==> src/rtl/pass_lock_pkg.sv <==
// Shared state encodings for the password-gated channel enable controller.
// The top-level design and the testbench both use these encodings.
package pass_lock_pkg;

   localparam logic [2:0] IDLE   = 3'b000;
   localparam logic [2:0] ACTIVE = 3'b001;
   localparam logic [2:0] GRANT  = 3'b101;
   localparam logic [2:0] TRAP   = 3'b111;
   localparam logic [2:0] SAVE   = 3'b110;

endpackage

==> src/rtl/pass_lock_fsm_edge_det.sv <==
// Registered rising-edge detector.
// A level that stays high yields a single-cycle pulse on its first cycle.
module edge_det (
   input  logic clk,
   input  logic rst,
   input  logic din,
   output logic rise
);

   logic din_q;

   always_ff @(posedge clk or negedge rst) begin
      if (!rst) din_q <= 1'b0;
      else      din_q <= din;
   end

   assign rise = din & ~din_q;

endmodule

==> src/rtl/pass_lock_fsm.sv <==
// Password-gated N-channel enable controller.
// Provides a programmable code, a retry budget, a timed lockout and one-hot channel steering.
module pass_lock_fsm
   import pass_lock_pkg::*;
#(
   parameter int             DW          = 4,
   parameter logic [DW-1:0]  RST_PASS    = {DW{1'b1}},
   parameter int             MAX_TRIES   = 3,
   parameter int             LOCK_CYCLES = 16,
   parameter int             NCH         = 2
) (
   input  logic                           clk,
   input  logic                           rst,
   input  logic                           rqst,
   input  logic                           confirm,
   input  logic [DW-1:0]                  pass_data,
   input  logic                           pass_wr,
   output logic [NCH-1:0]                 en,
   output logic [DW-1:0]                  dout,
   output logic [2:0]                     state,
   output logic [$clog2(MAX_TRIES+1)-1:0] tries_left,
   output logic                           locked
);

   localparam int TW = $clog2(MAX_TRIES + 1);
   localparam int LW = $clog2(LOCK_CYCLES);
   localparam int SW = $clog2(NCH);

   localparam logic [NCH-1:0] EN_ONE = {{(NCH-1){1'b0}}, 1'b1};

   logic [2:0]     state_q, state_d;
   logic [NCH-1:0] en_q, en_d;
   logic [DW-1:0]  dout_q, dout_d;
   logic [DW-1:0]  pass_q, pass_d;
   logic [TW-1:0]  fail_cnt_q, fail_cnt_d;
   logic [LW-1:0]  lock_cnt_q, lock_cnt_d;

   logic           cedge;
   logic           code_ok;
   logic [TW:0]    fail_inc;
   logic           budget_left;

   edge_det u_edge_det (
      .clk  (clk),
      .rst  (rst),
      .din  (confirm),
      .rise (cedge)
   );

   assign code_ok     = (pass_data == pass_q);
   assign fail_inc    = {1'b0, fail_cnt_q} + (TW+1)'(1);
   assign budget_left = (fail_inc < (TW+1)'(MAX_TRIES));

   always_ff @(posedge clk or negedge rst) begin
      if (!rst) begin
         state_q    <= IDLE;
         en_q       <= '0;
         dout_q     <= '0;
         pass_q     <= RST_PASS;
         fail_cnt_q <= '0;
         lock_cnt_q <= '0;
      end else begin
         state_q    <= state_d;
         en_q       <= en_d;
         dout_q     <= dout_d;
         pass_q     <= pass_d;
         fail_cnt_q <= fail_cnt_d;
         lock_cnt_q <= lock_cnt_d;
      end
   end

   // Dropping rqst wins over a simultaneous confirm edge; TRAP ignores rqst entirely.
   always_comb begin
      state_d = state_q;
      case (state_q)
         IDLE:    if (rqst) state_d = ACTIVE;
         ACTIVE: begin
            if (!rqst)                      state_d = IDLE;
            else if (cedge && code_ok)      state_d = GRANT;
            else if (cedge && !budget_left) state_d = TRAP;
         end
         GRANT: begin
            if (!rqst)      state_d = IDLE;
            else if (cedge) state_d = SAVE;
         end
         SAVE:    if (!rqst) state_d = IDLE;
         TRAP:    if (lock_cnt_q == '0) state_d = IDLE;
         default: state_d = IDLE;
      endcase
   end

   always_comb begin
      en_d       = en_q;
      dout_d     = dout_q;
      pass_d     = pass_q;
      fail_cnt_d = fail_cnt_q;
      lock_cnt_d = lock_cnt_q;
      case (state_q)
         IDLE:    if (rqst) en_d = '0;
         ACTIVE: begin
            if (!rqst) begin
               en_d = '0;
            end else if (cedge) begin
               if (code_ok) begin
                  fail_cnt_d = '0;
               end else if (budget_left) begin
                  fail_cnt_d = fail_inc[TW-1:0];
               end else begin
                  fail_cnt_d = TW'(MAX_TRIES);
                  lock_cnt_d = LW'(LOCK_CYCLES - 1);
               end
            end
         end
         GRANT:   if (!rqst) en_d = '0;
         SAVE: begin
            if (!rqst) begin
               en_d = '0;
            end else begin
               dout_d = pass_data;
               en_d   = EN_ONE << pass_data[SW-1:0];
               if (pass_wr) pass_d = pass_data;
            end
         end
         TRAP: begin
            if (lock_cnt_q == '0) fail_cnt_d = '0;
            else                  lock_cnt_d = lock_cnt_q - LW'(1);
         end
         default: en_d = '0;
      endcase
   end

   assign en         = en_q;
   assign dout       = dout_q;
   assign state      = state_q;
   assign tries_left = TW'(MAX_TRIES) - fail_cnt_q;
   assign locked     = (state_q == TRAP);

endmodule

==> config.mk <==
export PLATFORM = asap7
export DESIGN_NAME = pass_lock_fsm
export DESIGN_NICKNAME = d
export VERILOG_FILES = /design/src/rtl/pass_lock_pkg.sv /design/src/rtl/pass_lock_fsm_edge_det.sv /design/src/rtl/pass_lock_fsm.sv
export SDC_FILE = /design/constraint.sdc
export NUM_CORES = 1
export LEC_CHECK = 0
export BUFFER_PORTS_ARGS = -buffer_cell BUFx2_ASAP7_75t_R
export CAP_MARGIN = 10
export CORE_MARGIN = 3
export CORE_UTILIZATION = 26
export CORNER = TC
export CTS_BUF_LIST = BUFx8_ASAP7_75t_R BUFx16f_ASAP7_75t_R
export CTS_CLUSTER_DIAMETER = 15
export CTS_CLUSTER_SIZE = 14
export DETAILED_ROUTE_END_ITERATION = 10
export PLACE_DENSITY = 0.56
export SLEW_MARGIN = 20
export SYNTH_ARGS = -nofsm -noshare
export SYNTH_HDL_FRONTEND = slang
export SYNTH_SLANG_ARGS = --single-unit
==> constraint.sdc <==
# times in ps, capacitances in fF
create_clock -name clk -period 330 [get_ports clk]
set_input_delay 33 -clock clk [delete_from_list [all_inputs] [get_ports clk]]
set_output_delay 33 -clock clk [all_outputs]
set_load 5 [all_outputs]
Word-level counts from Yosys, hierarchy flattened
Index checks and enable logic that the tools add are counted.
- register bits after elaboration: 20
- bits in latches: 0
- bits in writable memories: 0
- bits in read-only memories: 0
- input bits: 9
- output and inout bits: 12
- word-level logic and storage cells: 69
- memories: 0
- add/sub/neg operators: 3
- multiply operators: 0
- div/mod/pow operators: 0
- magnitude comparators: 1
- eq/ne operators: 16
- shifts and indexed selects: 1
- muxes and demuxes: 25
- bitwise operators: 3
- reduce and logical (&&, ||, !) cells: 13
- operator list (operator ; count):
    $mux W3 ; 8
    $mux W4 ; 5
    $mux W2 ; 8
    $ne A2 B2 Y1 const B ; 8
    $pmux W3 S5 ; 1
    $eq A3 B3 Y1 const B ; 3
    $pmux W2 S4 ; 1
    $pmux W4 S2 ; 1
    $reduce_and A3 Y1 ; 2
    $reduce_and A6 Y1 ; 1
    $reduce_and A5 Y1 ; 1
    $eq A4 B4 Y1 ; 1
    $logic_not A4 Y1 ; 1
    $ne A4 B4 Y1 const B ; 1
    $pmux W2 S2 ; 1
    $reduce_and A4 Y1 ; 1
    $sub A4 B1 Y4 const B ; 1
    $add A2 B1 Y3 const B ; 1
    $eq A3 B1 Y1 const B ; 1
    $logic_not A3 Y1 ; 1
    $lt A3 B2 Y1 const B ; 1
    $ne A3 B3 Y1 const B ; 1
    $logic_and A1 B1 Y1 ; 2
    $ne A2 B1 Y1 const B ; 1
    other kinds (8) ; 9

Logic depth before layout (Yosys ltp)
Gate-level depths: netlist of the first run.
- depth in word-level cells: 8
- gate-level depth with buffers: 7
- gate-level depth less buffers: 5

By module
Synthesis of the first run repeated with hierarchy kept, for this count alone.
- cell total of the unflattened synthesis: 127
- area, all modules: 17.583 um^2
- by module, submodules not included (module ; instances ; cells each ; area each (um^2) ; sequential area each (um^2)):
    pass_lock_fsm ; 1 ; 124 ; 17.015 ; 7.203
    edge_det ; 1 ; 3 ; 0.569 ; 0.379

Least setup slack after synthesis of the first run
No wires, ideal clock.
- kind: reg-to-reg
- start point: register pass_q[3]
- end point: register lock_cnt_q[2]
- library setup time: 27.8 ps
- data arrival time: 222.1 ps
- required time: 302.2 ps
- setup slack: 80.2 ps
- cell stages (with the launch flop): 7
- buffers on the path: 1
- cells stage by stage: DFFASRHQNx1 > XNOR2x1 > OR4x1 > AO32x1 > BUFx6f > AND3x1 > OAI21x1
- cells in the longest elaborated chain, start to end: 3
- RTL lines (element ; line ; source):
    start, declared ; pass_lock_fsm.sv:34 ; logic [DW-1:0] pass_q, pass_d;
    start signal, assigned ; pass_lock_fsm.sv:66 ; pass_q <= pass_d;
    $eq A4 B4 Y1 ; pass_lock_fsm.sv:50 ; assign code_ok = (pass_data == pass_q);
    $ne A2 B2 Y1 (no source line) ; - ;
    $reduce_and A6 Y1 (no source line) ; - ;
    end signal, assigned ; pass_lock_fsm.sv:68 ; lock_cnt_q <= lock_cnt_d;
    end, declared ; pass_lock_fsm.sv:36 ; logic [LW-1:0] lock_cnt_q, lock_cnt_d;
No other way between the ends.
A chain may end at the register's enable or synchronous reset.

Worst setup path in the final report of the first run
- start point: register state_q[1] (netlist: state[1])
- end point: output locked
- cells in the longest elaborated chain, start to end: 1
- RTL lines (element ; line ; source):
    start, declared ; pass_lock_fsm.sv:31 ; logic [2:0] state_q, state_d;
    start signal, assigned ; pass_lock_fsm.sv:63 ; state_q <= state_d;
    $eq A3 B3 Y1 ; pass_lock_fsm.sv:136 ; assign locked = (state_q == TRAP);
    end, declared ; pass_lock_fsm.sv:22 ; output logic locked
No other way between the ends.

==> summary.txt, run 1 <==
Status
  – Status: finished clean

Power
  – Pwr Total: 0.341 mW
  – Leakage: 14.8 nW
  – P per Cell Area: 16200 nW/um^2
  – Max IR drop VDD: between 2 and 3 mV

Placed design
  – Place WS: 62.7 ps
  – Dpl hpwl: about 270 um
  – Dpl cells: 208
  – Final Wtd Congestion: 0.494
  – Port bufs: 20
  – Post-DP Area: slightly above 20 sq um

Timing
  – Final period util: 0.874
  – Final worst slack: about 41 ps
  – Min Hold Slack: 8.16 ps
  – Worst-Margin Slew: 101 ps
  – RSZ-0062 raised after global routing: false
  – Slew Viols, Final: 0
  – Skew final: 1.83 ps
  – Setup Viol. Count Final: 0
  – Final min period: 289 ps
  – Fin. Hold Viols: 0
  – Worst rel slew slack: 0.685
  – Setup_tns: 0 ps
  – Fmax: 3470 MHz

Die
  – Starting density of the core: 0.278
  – Chip width: 14.0 um
  – I/O Pins: 21
  – Full die area: just under 200 sq um
  – Die Y: 14.0 um
  – Core footprint: 60.4 sq um
  – Site Rows: 28

Setup path
  – Crit path required time: slightly below 300 ps
  – Startpoint Class: flop
  – Crit-path max FO: 8
  – Data arrival time of the critical path: 256 ps
  – Critical Path End Type: output pin
  – Critical path class: reg -> out

Yosys
  – Sequential fraction of the synthesis area: 0.452
  – Synthesized cell area: 16.8 sq um
  – XOR/XNOR Fraction of Synth Area: 0.0417
  – Largest family of logic cells by synthesized area: simple AND/OR/NAND/NOR gates
  – Compound-Gate Fraction of Synth Area: 0.211
  – Adder-Cell Fraction of Synth Area: 0
  – Cells after synthesis: between 100 and 150
  – FF+latch count, synth: 20
  – Post-Syn Area per Cell: approximately 0.14 sq um
  – Synth Warn #: 1
  – Simple-Gate Fraction of Synth Area: 0.216
  – Netlist cell types: 29

Finish
  – P&R area growth vs syn: 25.1%
  – Share of cells above drive strength 1: 0.299
  – Final net count: 168
  – Non-Filler Instances: 213
  – Fin util: 0.347
  – Antenna cells: 0
  – Finished Cell Area: 21.0 sq um

Routing
  – Starting DRC count in detailed routing: 16
  – WL/cell: 1.55 um
  – Via count: 1133
  – Detail Route Antenna Nets: 0
  – DR vias/cell: 5.32
  – DR pass1 iterations: 2
  – DRC viols: 0
  – Post-Route WL: 330 um

Clock network
  – Resized cells post-CTS: 0
  – CTS tree: done
  – H-Tree Level Count: 1
  – Clock Tree Root: BUFx8
  – Clock Tree Buf Depth: 2
  – Clock Latency Late Sink: 44 ps
  – Clock Sinks: 20
  – Worst-path clk slew: between 10 and 15 ps
  – CTS Buf Count: 3

Global route
  – Total track usage: 0.0212
  – Vias in the first global route: roughly 1.1k
  – Largest net degree at the start of global routing: 21
  – Congestion Overflow GR: 0
  – First-pass GRT wire length: about 530 um

Worst hold path
  – Worst min-delay path class: in -> reg

Flow run
  – Number of max-cap violations: 0
placed cells by master (no fill, tap or decap), drive strengths merged, types with 2 or more instances in the layout:
cell type   n
OA22        2
NOR2        9
NAND2      10
AND2        2
AOI21       3
OAI21       5
XNOR2       4
OR4         2
AND4        4
AND3        6
AO21        8
OAI22       2
OR3         3
INV        16
TIEHI      20
BUF        27
OA21        9
DFFASRHQN  20
cells by family (layout without fill, tap and decap cells):
| logic type | count (synthesis) | after routing |
|---|---|---|
| buf+inv | 21 | 43 |
| xor+xnor | 4 | 4 |
| other cells | 1 | 20 |
| compound gates | 32 | 32 |
| simple gates | 38 | 38 |
| flops | 20 | 20 |
flip-flops by register name, summed over array words and instances, names as in the netlist:
register / count
en: 2
u_edge_det.din_q: 1
lock_cnt_q: 4
pass_q: 4
dout: 4
state: 3
fail_cnt_q: 2
synth_stat cells:
| master | number | area [sq um] |
|---|---|---|
| AND2x2 | 2 | 0.175 |
| AND3x1 | 5 | 0.437 |
| AND3x4 | 1 | 0.204 |
| AND4x1 | 4 | 0.408 |
| AO21x1 | 7 | 0.612 |
| AO21x2 | 1 | 0.102 |
| AO221x1 | 1 | 0.146 |
| AO22x1 | 1 | 0.131 |
| AO32x1 | 1 | 0.117 |
| AOI21x1 | 3 | 0.350 |
| BUFx3 | 3 | 0.262 |
| BUFx6f | 2 | 0.292 |
| DFFASRHQNx1 | 20 | 7.58 |
| INVx1 | 14 | 0.612 |
| INVx2 | 2 | 0.117 |
| NAND2x1 | 9 | 0.787 |
| NAND2x2 | 1 | 0.146 |
| NOR2x1 | 9 | 0.787 |
| OA21x2 | 9 | 0.919 |
| OA22x2 | 2 | 0.292 |
| OAI21x1 | 5 | 0.583 |
| OAI22x1 | 2 | 0.292 |
| OR2x2 | 1 | 0.0875 |
| OR3x1 | 2 | 0.175 |
| OR3x2 | 1 | 0.102 |
| OR4x1 | 2 | 0.204 |
| OR5x1 | 1 | 0.117 |
| TIEHIx1 | 1 | 0.0437 |
| XNOR2x1 | 4 | 0.700 |
what timing repair did:
action | CTS | global route
hold buffers | 1 | 1
endpoints found under the hold margin | 1 | 1
setup buffers | 0 | 0
layout make-up:
type / count / area (sq um)
inverter: 16 / 0.729
clock buffer: 3 / 0.525
sequential: 20 / 7.58
tie: 20 / 0.875
fill: 296 / 39.4
timing repair buffer: 24 / 1.78
tap: 56 / 1.63
multi-input combinational: 74 / 7.87
report_power, final:
| group | switching [mW] | leakage, nW | internal [mW] |
|---|---|---|---|
| combinational | 0.0833 | 10.4 | 0.0710 |
| sequential | 0.0320 | 3.76 | 0.103 |
| clock | 0.0211 | 0.716 | 0.0310 |
critical path, stage by stage, from the launching register on:
cell and delay, ps:
DFFASRHQNx1 75, BUFx3 37, OR3x2 45, INVx1 20
BUFx2 32
worst paths after layout:
path / startpoint / to / slack (ps) / depth (start not counted)
setup / recovery: state[1]$_DFFE_PN0P_ / locked / 41 / 4
hold / removal: confirm / u_edge_det.din_q$_DFF_PN0_ / 8 / 2
setup reg to reg: state[1]$_DFFE_PN0P_ / pass_q[3]$_DFFE_PN1P_ / 66 / 6
min in group asynchronous: rst / u_edge_det.din_q$_DFF_PN0_ / 14 / 2
hold reg to reg: lock_cnt_q[2]$_DFFE_PN0P_ / lock_cnt_q[2]$_DFFE_PN0P_ / 60 / 1
max in group asynchronous: rst / pass_q[1]$_DFFE_PN1P_ / 260 / 2
metal layers:
metal	track usage	routed length (um)
M6	0	0
M7	0	0
M2	0.0430	124
M3	0.0336	131
M5	0.0125	23
M4	0.0165	50
No activity file was read; power rests on OpenSTA's default activity.
==> run 2: changes to the inputs <==
--- a/config.mk
+++ b/config.mk
@@ -5,16 +5,15 @@
 export SDC_FILE = /design/constraint.sdc
 export NUM_CORES = 1
 export LEC_CHECK = 0
+export ABC_AREA = 1
 export BUFFER_PORTS_ARGS = -buffer_cell BUFx2_ASAP7_75t_R
-export CAP_MARGIN = 10
 export CORE_MARGIN = 3
 export CORE_UTILIZATION = 26
 export CORNER = TC
-export CTS_BUF_LIST = BUFx8_ASAP7_75t_R BUFx16f_ASAP7_75t_R
 export CTS_CLUSTER_DIAMETER = 15
 export CTS_CLUSTER_SIZE = 14
 export DETAILED_ROUTE_END_ITERATION = 10
-export PLACE_DENSITY = 0.56
+export PLACE_DENSITY = 0.55
 export SLEW_MARGIN = 20
 export SYNTH_ARGS = -nofsm -noshare
 export SYNTH_HDL_FRONTEND = slang
==> summary.txt, run 2 <==
Setup path
  – Crit-path slowest cell: DFFASRHQNx1
  – Delay-heaviest family, CP: simple AND/OR/NAND/NOR gates
  – WP depth: 5 (+1)
  – Critical Path Max Stage Delay: 95 ps (+20 ps)
  – CP bufs+invs: 0 (-3)
  – Crit path required time: 366 ps (+69 ps)
  – Cell mode on critical path: NAND2x1
  – R2r setup slk: 45 ps (-21 ps)
  – Crit path from: state[1]$_DFFE_PN0P_
  – Crit-path max FO: 10 (+2)
  – Reg-to-Reg End: pass_q[1]$_DFFE_PN1P_
  – Startpoint Class: flop
  – Worst Reg2Reg Path Length in Cells: 5 (-1)
  – Data arrival time of the critical path: 321 ps (+66 ps)
  – CP Cell Sequence: NOR2x2, AND3x1, NAND2x1, NAND2x1, OA21x2
  – Worst r2r src: state[1]$_DFFE_PN0P_
  – Critical Path End Type: flop
  – Critical path class: reg -> reg
  – Worst setup endpoint: pass_q[1]$_DFFE_PN1P_

Timing
  – RSZ-0062 raised after global routing: false
  – Slew Viols, Final: 0 (unchanged)
  – Skew final: 4.94 ps (+3.10 ps)
  – Worst-Margin Slew: 97.4 ps (-3.40 ps)
  – Setup_tns: 0 ps (unchanged)
  – Fmax: 3500 MHz (+1.1%)
  – Fin. Hold Viols: 0 (unchanged)
  – Min Hold Slack: 4.24 ps (-3.93 ps)
  – Worst rel slew slack: 0.696 (+0.0106)
  – Final min period: 285 ps (-3.20 ps)
  – Final worst slack: 44.7 ps (+3.20 ps)
  – Setup Viol. Count Final: 0 (unchanged)
  – Final period util: 0.865 (-0.00971)

Global route
  – Total track usage: 0.0217 (+0.000494)
  – Vias in the first global route: 1272 (+15%)
  – First-pass GRT wire length: 597 um (+12%)
  – Congestion Overflow GR: 0 (unchanged)
  – Largest net degree at the start of global routing: 21 (unchanged)

Die
  – Starting density of the core: 0.273 (-0.00436)
  – Site Rows: 31 (+11%)
  – I/O Pins: 21 (unchanged)
  – Core footprint: 73.2 sq um (+21%)
  – Full die area: 218 sq um (+11%)
  – Die Y: 14.8 um (+5.3%)
  – Chip width: 14.8 um (+5.3%)

Power
  – Max IR drop VDD: 3.36 mV (+20%)
  – Clock Power Share: 0.082 (-0.071)
  – Internal power: 0.218 mW (+6.2%)
  – Leakage: 15.9 nW (+6.8%)
  – Psw: 0.201 mW (+47%)
  – Sw Share: 0.480 (+0.0800)
  – Part of the power in registers: 0.337 (-0.058)
  – Comb pwr share: 0.581 (+0.129)
  – Pwr Total: 0.418 mW (+23%)
  – P per Cell Area: 17400 nW/um^2 (+7.0%)

Yosys
  – Netlist cell types: 26 (-10%)
  – Post-Syn Area per Cell: 0.139 sq um (-3.9%)
  – Simple-Gate Fraction of Synth Area: 0.325 (+0.109)
  – Most common cell in the netlist: NAND2x1
  – FF+latch count, synth: 20 (unchanged)
  – Async SR Flop Fraction: 1.00 (unchanged)
  – Sequential fraction of the synthesis area: 0.379 (-0.0730)
  – Synth Warn #: 1 (unchanged)
  – Post-synth top area share: 0.379 (-0.0730)
  – Adder-Cell Fraction of Synth Area: 0 (unchanged)
  – Area leader, netlist: DFFASRHQNx1
  – Cells after synthesis: 144 (+24%)
  – Commonest cells in the synthesized netlist: NAND2x1, DFFASRHQNx1, INVx1
  – Most used DFF post-synth: DFFASRHQNx1
  – Top post-synthesis cells by area: DFFASRHQNx1, NAND2x1, OAI21x1
  – Compound-Gate Fraction of Synth Area: 0.164 (-0.0472)
  – Largest family of logic cells by synthesized area: simple AND/OR/NAND/NOR gates
  – XOR/XNOR Fraction of Synth Area: 0.0401 (-0.00164)
  – Synthesized cell area: 20.0 sq um (+19%)

Worst hold path
  – Worst min-delay path class: in -> reg

Finish
  – Commonest non-fill, non-tap cell in the layout: BUFx2
  – Antenna cells: 0 (unchanged)
  – Finished Cell Area: 24.1 sq um (+15%)
  – Fillers: 391 (+32%)
  – Final net count: 197 (+17%)
  – Most frequent cells in the layout: BUFx2, NAND2x1, INVx1, DFFASRHQNx1, TIEHIx1
  – FF+latch area: 7.58 sq um (unchanged)
  – Share of cells above drive strength 1: 0.289 (-0.0106)
  – Multi-input logic area: 10.6 sq um (+34%)
  – P&R area growth vs syn: 20.2%

Placed design
  – Place WS: 48.2 ps (-14.5 ps)
  – Port bufs: 20 (unchanged)
  – Dpl hpwl: 305 um (+14%)
  – Post-DP Area: 23.5 sq um (+15%)
  – Final Wtd Congestion: 0.515 (+4.2%)

Routing
  – Via count: 1234 (+8.9%)
  – DRT M2 WL: 143 um (+15%)
  – Wire length on M4: 38 um (-24%)
  – Starting DRC count in detailed routing: 17 (+1)
  – Post-Route WL: 362 um (+9.7%)
  – Detail Route Antenna Nets: 0 (unchanged)
  – M3 WL: 161 um (+23%)
  – DRC viols: 0 (unchanged)
  – DR vias/cell: 4.96 (-6.8%)
  – WL/cell: 1.45 um (-6.2%)
  – DR pass1 iterations: 2 (unchanged)

Clock network
  – CTS Buf Count: 3 (unchanged)
  – Worst-path clk slew: 38 ps (+23 ps)
  – Clock Sinks: 20 (unchanged)
  – Clock Tree Buf Depth: 2 (unchanged)
  – Clock Tree Root: BUFx2
  – H-Tree Level Count: 1 (unchanged)
  – CTS tree: done
  – Clock Latency Late Sink: 48 ps (+4 ps)

Flow run
  – Number of max-cap violations: 0 (unchanged)

Status
  – Status: finished clean
[run 2: worst register-to-register path, stage delays in order, from the launching register on]
cell	delay, ps
DFFASRHQNx1	95
NOR2x2	20
AND3x1	62
NAND2x1	51
NAND2x1	22
OA21x2	24
[run 2: cell families after synthesis]
family | count (synthesis)
XOR/XNOR | 5
buffers and inverters | 28
flip-flops | 20
other | 1
AND/OR/NAND/NOR | 60
AO/OA/AOI/OAI | 30
[run 2: per-layer routing]
layer	GRT usage	part of all wire
M7	0	0
M6	0	0
M5	0.00762	0.052
M4	0.0157	0.10
M3	0.0407	0.44
M2	0.0422	0.40
[run 2: area by class of cell]
class / count / share of cell area
Clock buffer: 3 / 0.00909
Clock inverter: 1 / 0.00303
Inverter: 24 / 0.0485
Multi-Input combinational cell: 95 / 0.440
Sequential cell: 20 / 0.315
Tap cell: 62 / 0.0752
Tie cell: 20 / 0.0364
Timing Repair Buffer: 24 / 0.0727
[run 2: worst min path at each step]
| stage | start | to | slack, ps | cells past startpoint |
|---|---|---|---|---|
| after floorplan | rst | pass_q[0]$_DFFE_PN1P_ | 6 | 0 |
| after global placement | confirm | u_edge_det.din_q$_DFF_PN0_ | 40 | 1 |
| after detailed placement | confirm | u_edge_det.din_q$_DFF_PN0_ | 40 | 1 |
| after CTS | pass_data[2] | dout[2]$_DFFE_PN0P_ | 1 | 2 |
| after global routing | pass_data[1] | dout[1]$_DFFE_PN0P_ | 0.7 | 2 |
| final | pass_data[1] | dout[1]$_DFFE_PN0P_ | 4 | 2 |
[run 2: repair_timing]
| action | in CTS | in global routing |
|---|---|---|
| resized for setup | 0 | 0 |
| hold buffers | 3 | 1 |
| setup buffers | 0 | 0 |
| hold endpoints to repair | 17 | 1 |
[run 2: power by group through the flow]
stage / sequential, mW / combinational [mW] / clock [mW]
3_3_place_gp: 0.144 / 0.245 / 0
3_5_place_dp: 0.144 / 0.246 / 0
4_1_cts: 0.142 / 0.247 / 0.0358
6_report: 0.141 / 0.243 / 0.0341
5_1_grt: 0.144 / 0.260 / 0.0375
2_1_floorplan: 0.143 / 0.218 / 0
[run 2: through the flow]
step | utilization | std cells
floorplan | - | 163
global placement | 0.321 | 241
detailed placement | 0.321 | 241
CTS | 0.328 | 248
global route | 0.329 | 249
finish | 0.329 | 249
==> run 3: changes to the inputs <==
--- a/config.mk
+++ b/config.mk
@@ -5,7 +5,7 @@
 export SDC_FILE = /design/constraint.sdc
 export NUM_CORES = 1
 export LEC_CHECK = 0
-export ABC_AREA = 1
+export ABC_AREA = 0
 export BUFFER_PORTS_ARGS = -buffer_cell BUFx2_ASAP7_75t_R
 export CORE_MARGIN = 3
 export CORE_UTILIZATION = 26
@@ -13,7 +13,7 @@
 export CTS_CLUSTER_DIAMETER = 15
 export CTS_CLUSTER_SIZE = 14
 export DETAILED_ROUTE_END_ITERATION = 10
-export PLACE_DENSITY = 0.55
+export PLACE_DENSITY = 0.56
 export SLEW_MARGIN = 20
 export SYNTH_ARGS = -nofsm -noshare
 export SYNTH_HDL_FRONTEND = slang
==> summary.txt, run 3 (same netlist as run 1, synthesis figures left out) <==
Status
  – Status: finished clean

Placed design
  – Final Wtd Congestion: 0.494 (-4.0%)
  – Dpl cells: 208 (-14%)
  – Port bufs: 20 (unchanged)
  – Dpl hpwl: 268 um (-12%)

Routing
  – DR vias/cell: 5.28 (+6.5%)
  – DR pass1 iterations: 2 (unchanged)
  – Detail Route Antenna Nets: 0 (unchanged)
  – DRC viols: 0 (unchanged)
  – WL/cell: 1.55 um (+6.4%)
  – Post-Route WL: 331 um (-8.6%)
  – Starting DRC count in detailed routing: 21 (+4)
  – Via count: 1130 (-8.4%)

Power
  – Psw: 0.136 mW (-32%)
  – Part of the power in registers: 0.421 (+0.084)
  – Clock Power Share: 0.094 (+0.012)
  – Comb pwr share: 0.486 (-0.095)
  – Pwr Total: 0.318 mW (-24%)
  – Internal power: 0.183 mW (-16%)
  – P per Cell Area: 15300 nW/um^2 (-12%)
  – Leakage: 14.4 nW (-9.1%)
  – Sw Share: 0.426 (-0.0535)
  – Max IR drop VDD: 2.32 mV (-31%)

Finish
  – Non-Filler Instances: 214 (-14%)
  – Most frequent cells in the layout: BUFx2, DFFASRHQNx1, TIEHIx1
  – P&R area growth vs syn: 23.7%
  – Final net count: 169 (-14%)
  – Antenna cells: 0 (unchanged)
  – Share of cells above drive strength 1: 0.304 (+0.0150)
  – Commonest non-fill, non-tap cell in the layout: BUFx2

Die
  – Die Y: 14.0 um (-5.0%)
  – I/O Pins: 21 (unchanged)
  – Starting density of the core: 0.278 (+0.00436)
  – Full die area: 197 sq um (-9.8%)
  – Core footprint: 60.4 sq um (-17%)
  – Chip width: 14.0 um (-5.0%)
  – Site Rows: 28 (-9.7%)

Timing
  – Worst rel slew slack: 0.689 (-0.00636)
  – Setup Viol. Count Final: 0 (unchanged)
  – Final period util: 0.893 (+0.0288)
  – Final min period: 295 ps (+9.50 ps)
  – Worst-Margin Slew: 99.4 ps (+2.04 ps)
  – Setup_tns: 0 ps (unchanged)
  – Slew Viols, Final: 0 (unchanged)
  – Fin. Hold Viols: 0 (unchanged)
  – Fmax: 3390 MHz (-3.2%)
  – RSZ-0062 raised after global routing: false
  – Skew final: 3.98 ps (-0.955 ps)

Setup path
  – Crit path from: state[1]$_DFFE_PN0P_
  – Critical path class: reg -> out
  – R2r setup slk: 62 ps (+17 ps)
  – Crit path required time: 297 ps (-69 ps)
  – Startpoint Class: flop
  – Critical Path End Type: output pin
  – Worst setup endpoint: locked
  – Data arrival time of the critical path: 262 ps (-59 ps)
  – Reg-to-Reg End: pass_q[3]$_DFFE_PN1P_
  – Worst Reg2Reg Path Length in Cells: 6 (+1)
  – Crit-path max FO: 8 (-2)
  – Worst r2r src: state[1]$_DFFE_PN0P_

Clock network
  – Clock Latency Late Sink: 46 ps (-2 ps)
  – CTS Buf Count: 3 (unchanged)
  – Clock Tree Root: BUFx2
  – Clock Tree Buf Depth: 2 (unchanged)
  – Resized cells post-CTS: 0 (unchanged)
  – CTS tree: done
  – H-Tree Level Count: 1 (unchanged)
  – Hold_buf cts: 3 (unchanged)
  – Post-CTS setup buffers: 0 (unchanged)
  – Clock Sinks: 20 (unchanged)
  – Worst-path clk slew: 32 ps (-6 ps)

Global route
  – Congestion Overflow GR: 0 (unchanged)
  – Largest net degree at the start of global routing: 21 (unchanged)
  – Vias in the first global route: 1103 (-13%)
  – Total track usage: 0.0211 (-0.000598)
  – First-pass GRT wire length: 533 um (-11%)

Flow run
  – Number of max-cap violations: 0 (unchanged)

Worst hold path
  – Worst min-delay path class: in -> async
run 3: changes by cell type in the layout (fill, tap and decap cells not counted), sizes merged, moves of 6 or more:
cell   change
INV        -9
NAND2     -19
NAND3      -6
OAI21      -7
run 3: layout make-up:
cell class                 count  area, sq um
clock buffer                   3        0.219
sequential                    20         7.58
inverter                      16        0.729
timing repair buffer          25         1.85
fill                         298         39.7
multi-input combinational     74         7.87
tie                           20        0.875
tap                           56         1.63
run 3: worst min path at each step:
stage,endpoint,cells after the start,slack (ps),startpoint
floorplan,pass_q[0]$_DFFE_PN1P_,0,6,rst
global placement,u_edge_det.din_q$_DFF_PN0_,1,40,confirm
finish,fail_cnt_q[0]$_DFFE_PN0P_,2,7,rst
CTS,dout[1]$_DFFE_PN0P_,2,7,pass_data[1]
detailed placement,u_edge_det.din_q$_DFF_PN0_,1,40,confirm
global route,dout[1]$_DFFE_PN0P_,2,6,pass_data[1]
run 3: power groups by stage:
stage / clock (mW) / sequential [mW] / combinational, mW
after floorplan: 0 / 0.129 / 0.138
after global placement: 0 / 0.136 / 0.155
after detailed placement: 0 / 0.137 / 0.155
after CTS: 0.0310 / 0.134 / 0.156
after global routing: 0.0327 / 0.136 / 0.163
final: 0.0298 / 0.134 / 0.155
run 3: stage by stage:
step / hold slack (ps) / worst slack [ps] / utilization / cell area, sq um
final: 6.80 / 35.2 / 0.344 / 20.8
after floorplan: 6.33 / 80.2 / - / 17.6
after global routing: 5.94 / 23.2 / 0.344 / 20.8
after CTS: 7.41 / 32.4 / 0.344 / 20.8
after global placement: 40.3 / 67.1 / 0.336 / 20.3
after detailed placement: 40.3 / 62.7 / 0.336 / 20.3
run 3: critical path: stages (launching register included):
cell and delay, ps:
DFFASRHQNx1 80, BUFx3 37, OR3x2 45, INVx1 20
BUFx2 32
run 3: routing by layer:
metal	global-route usage	routed length, um
M2	0.0430	126
M3	0.0336	131
M4	0.0165	50
M5	0.0119	23
M6	0	0
M7	0	0
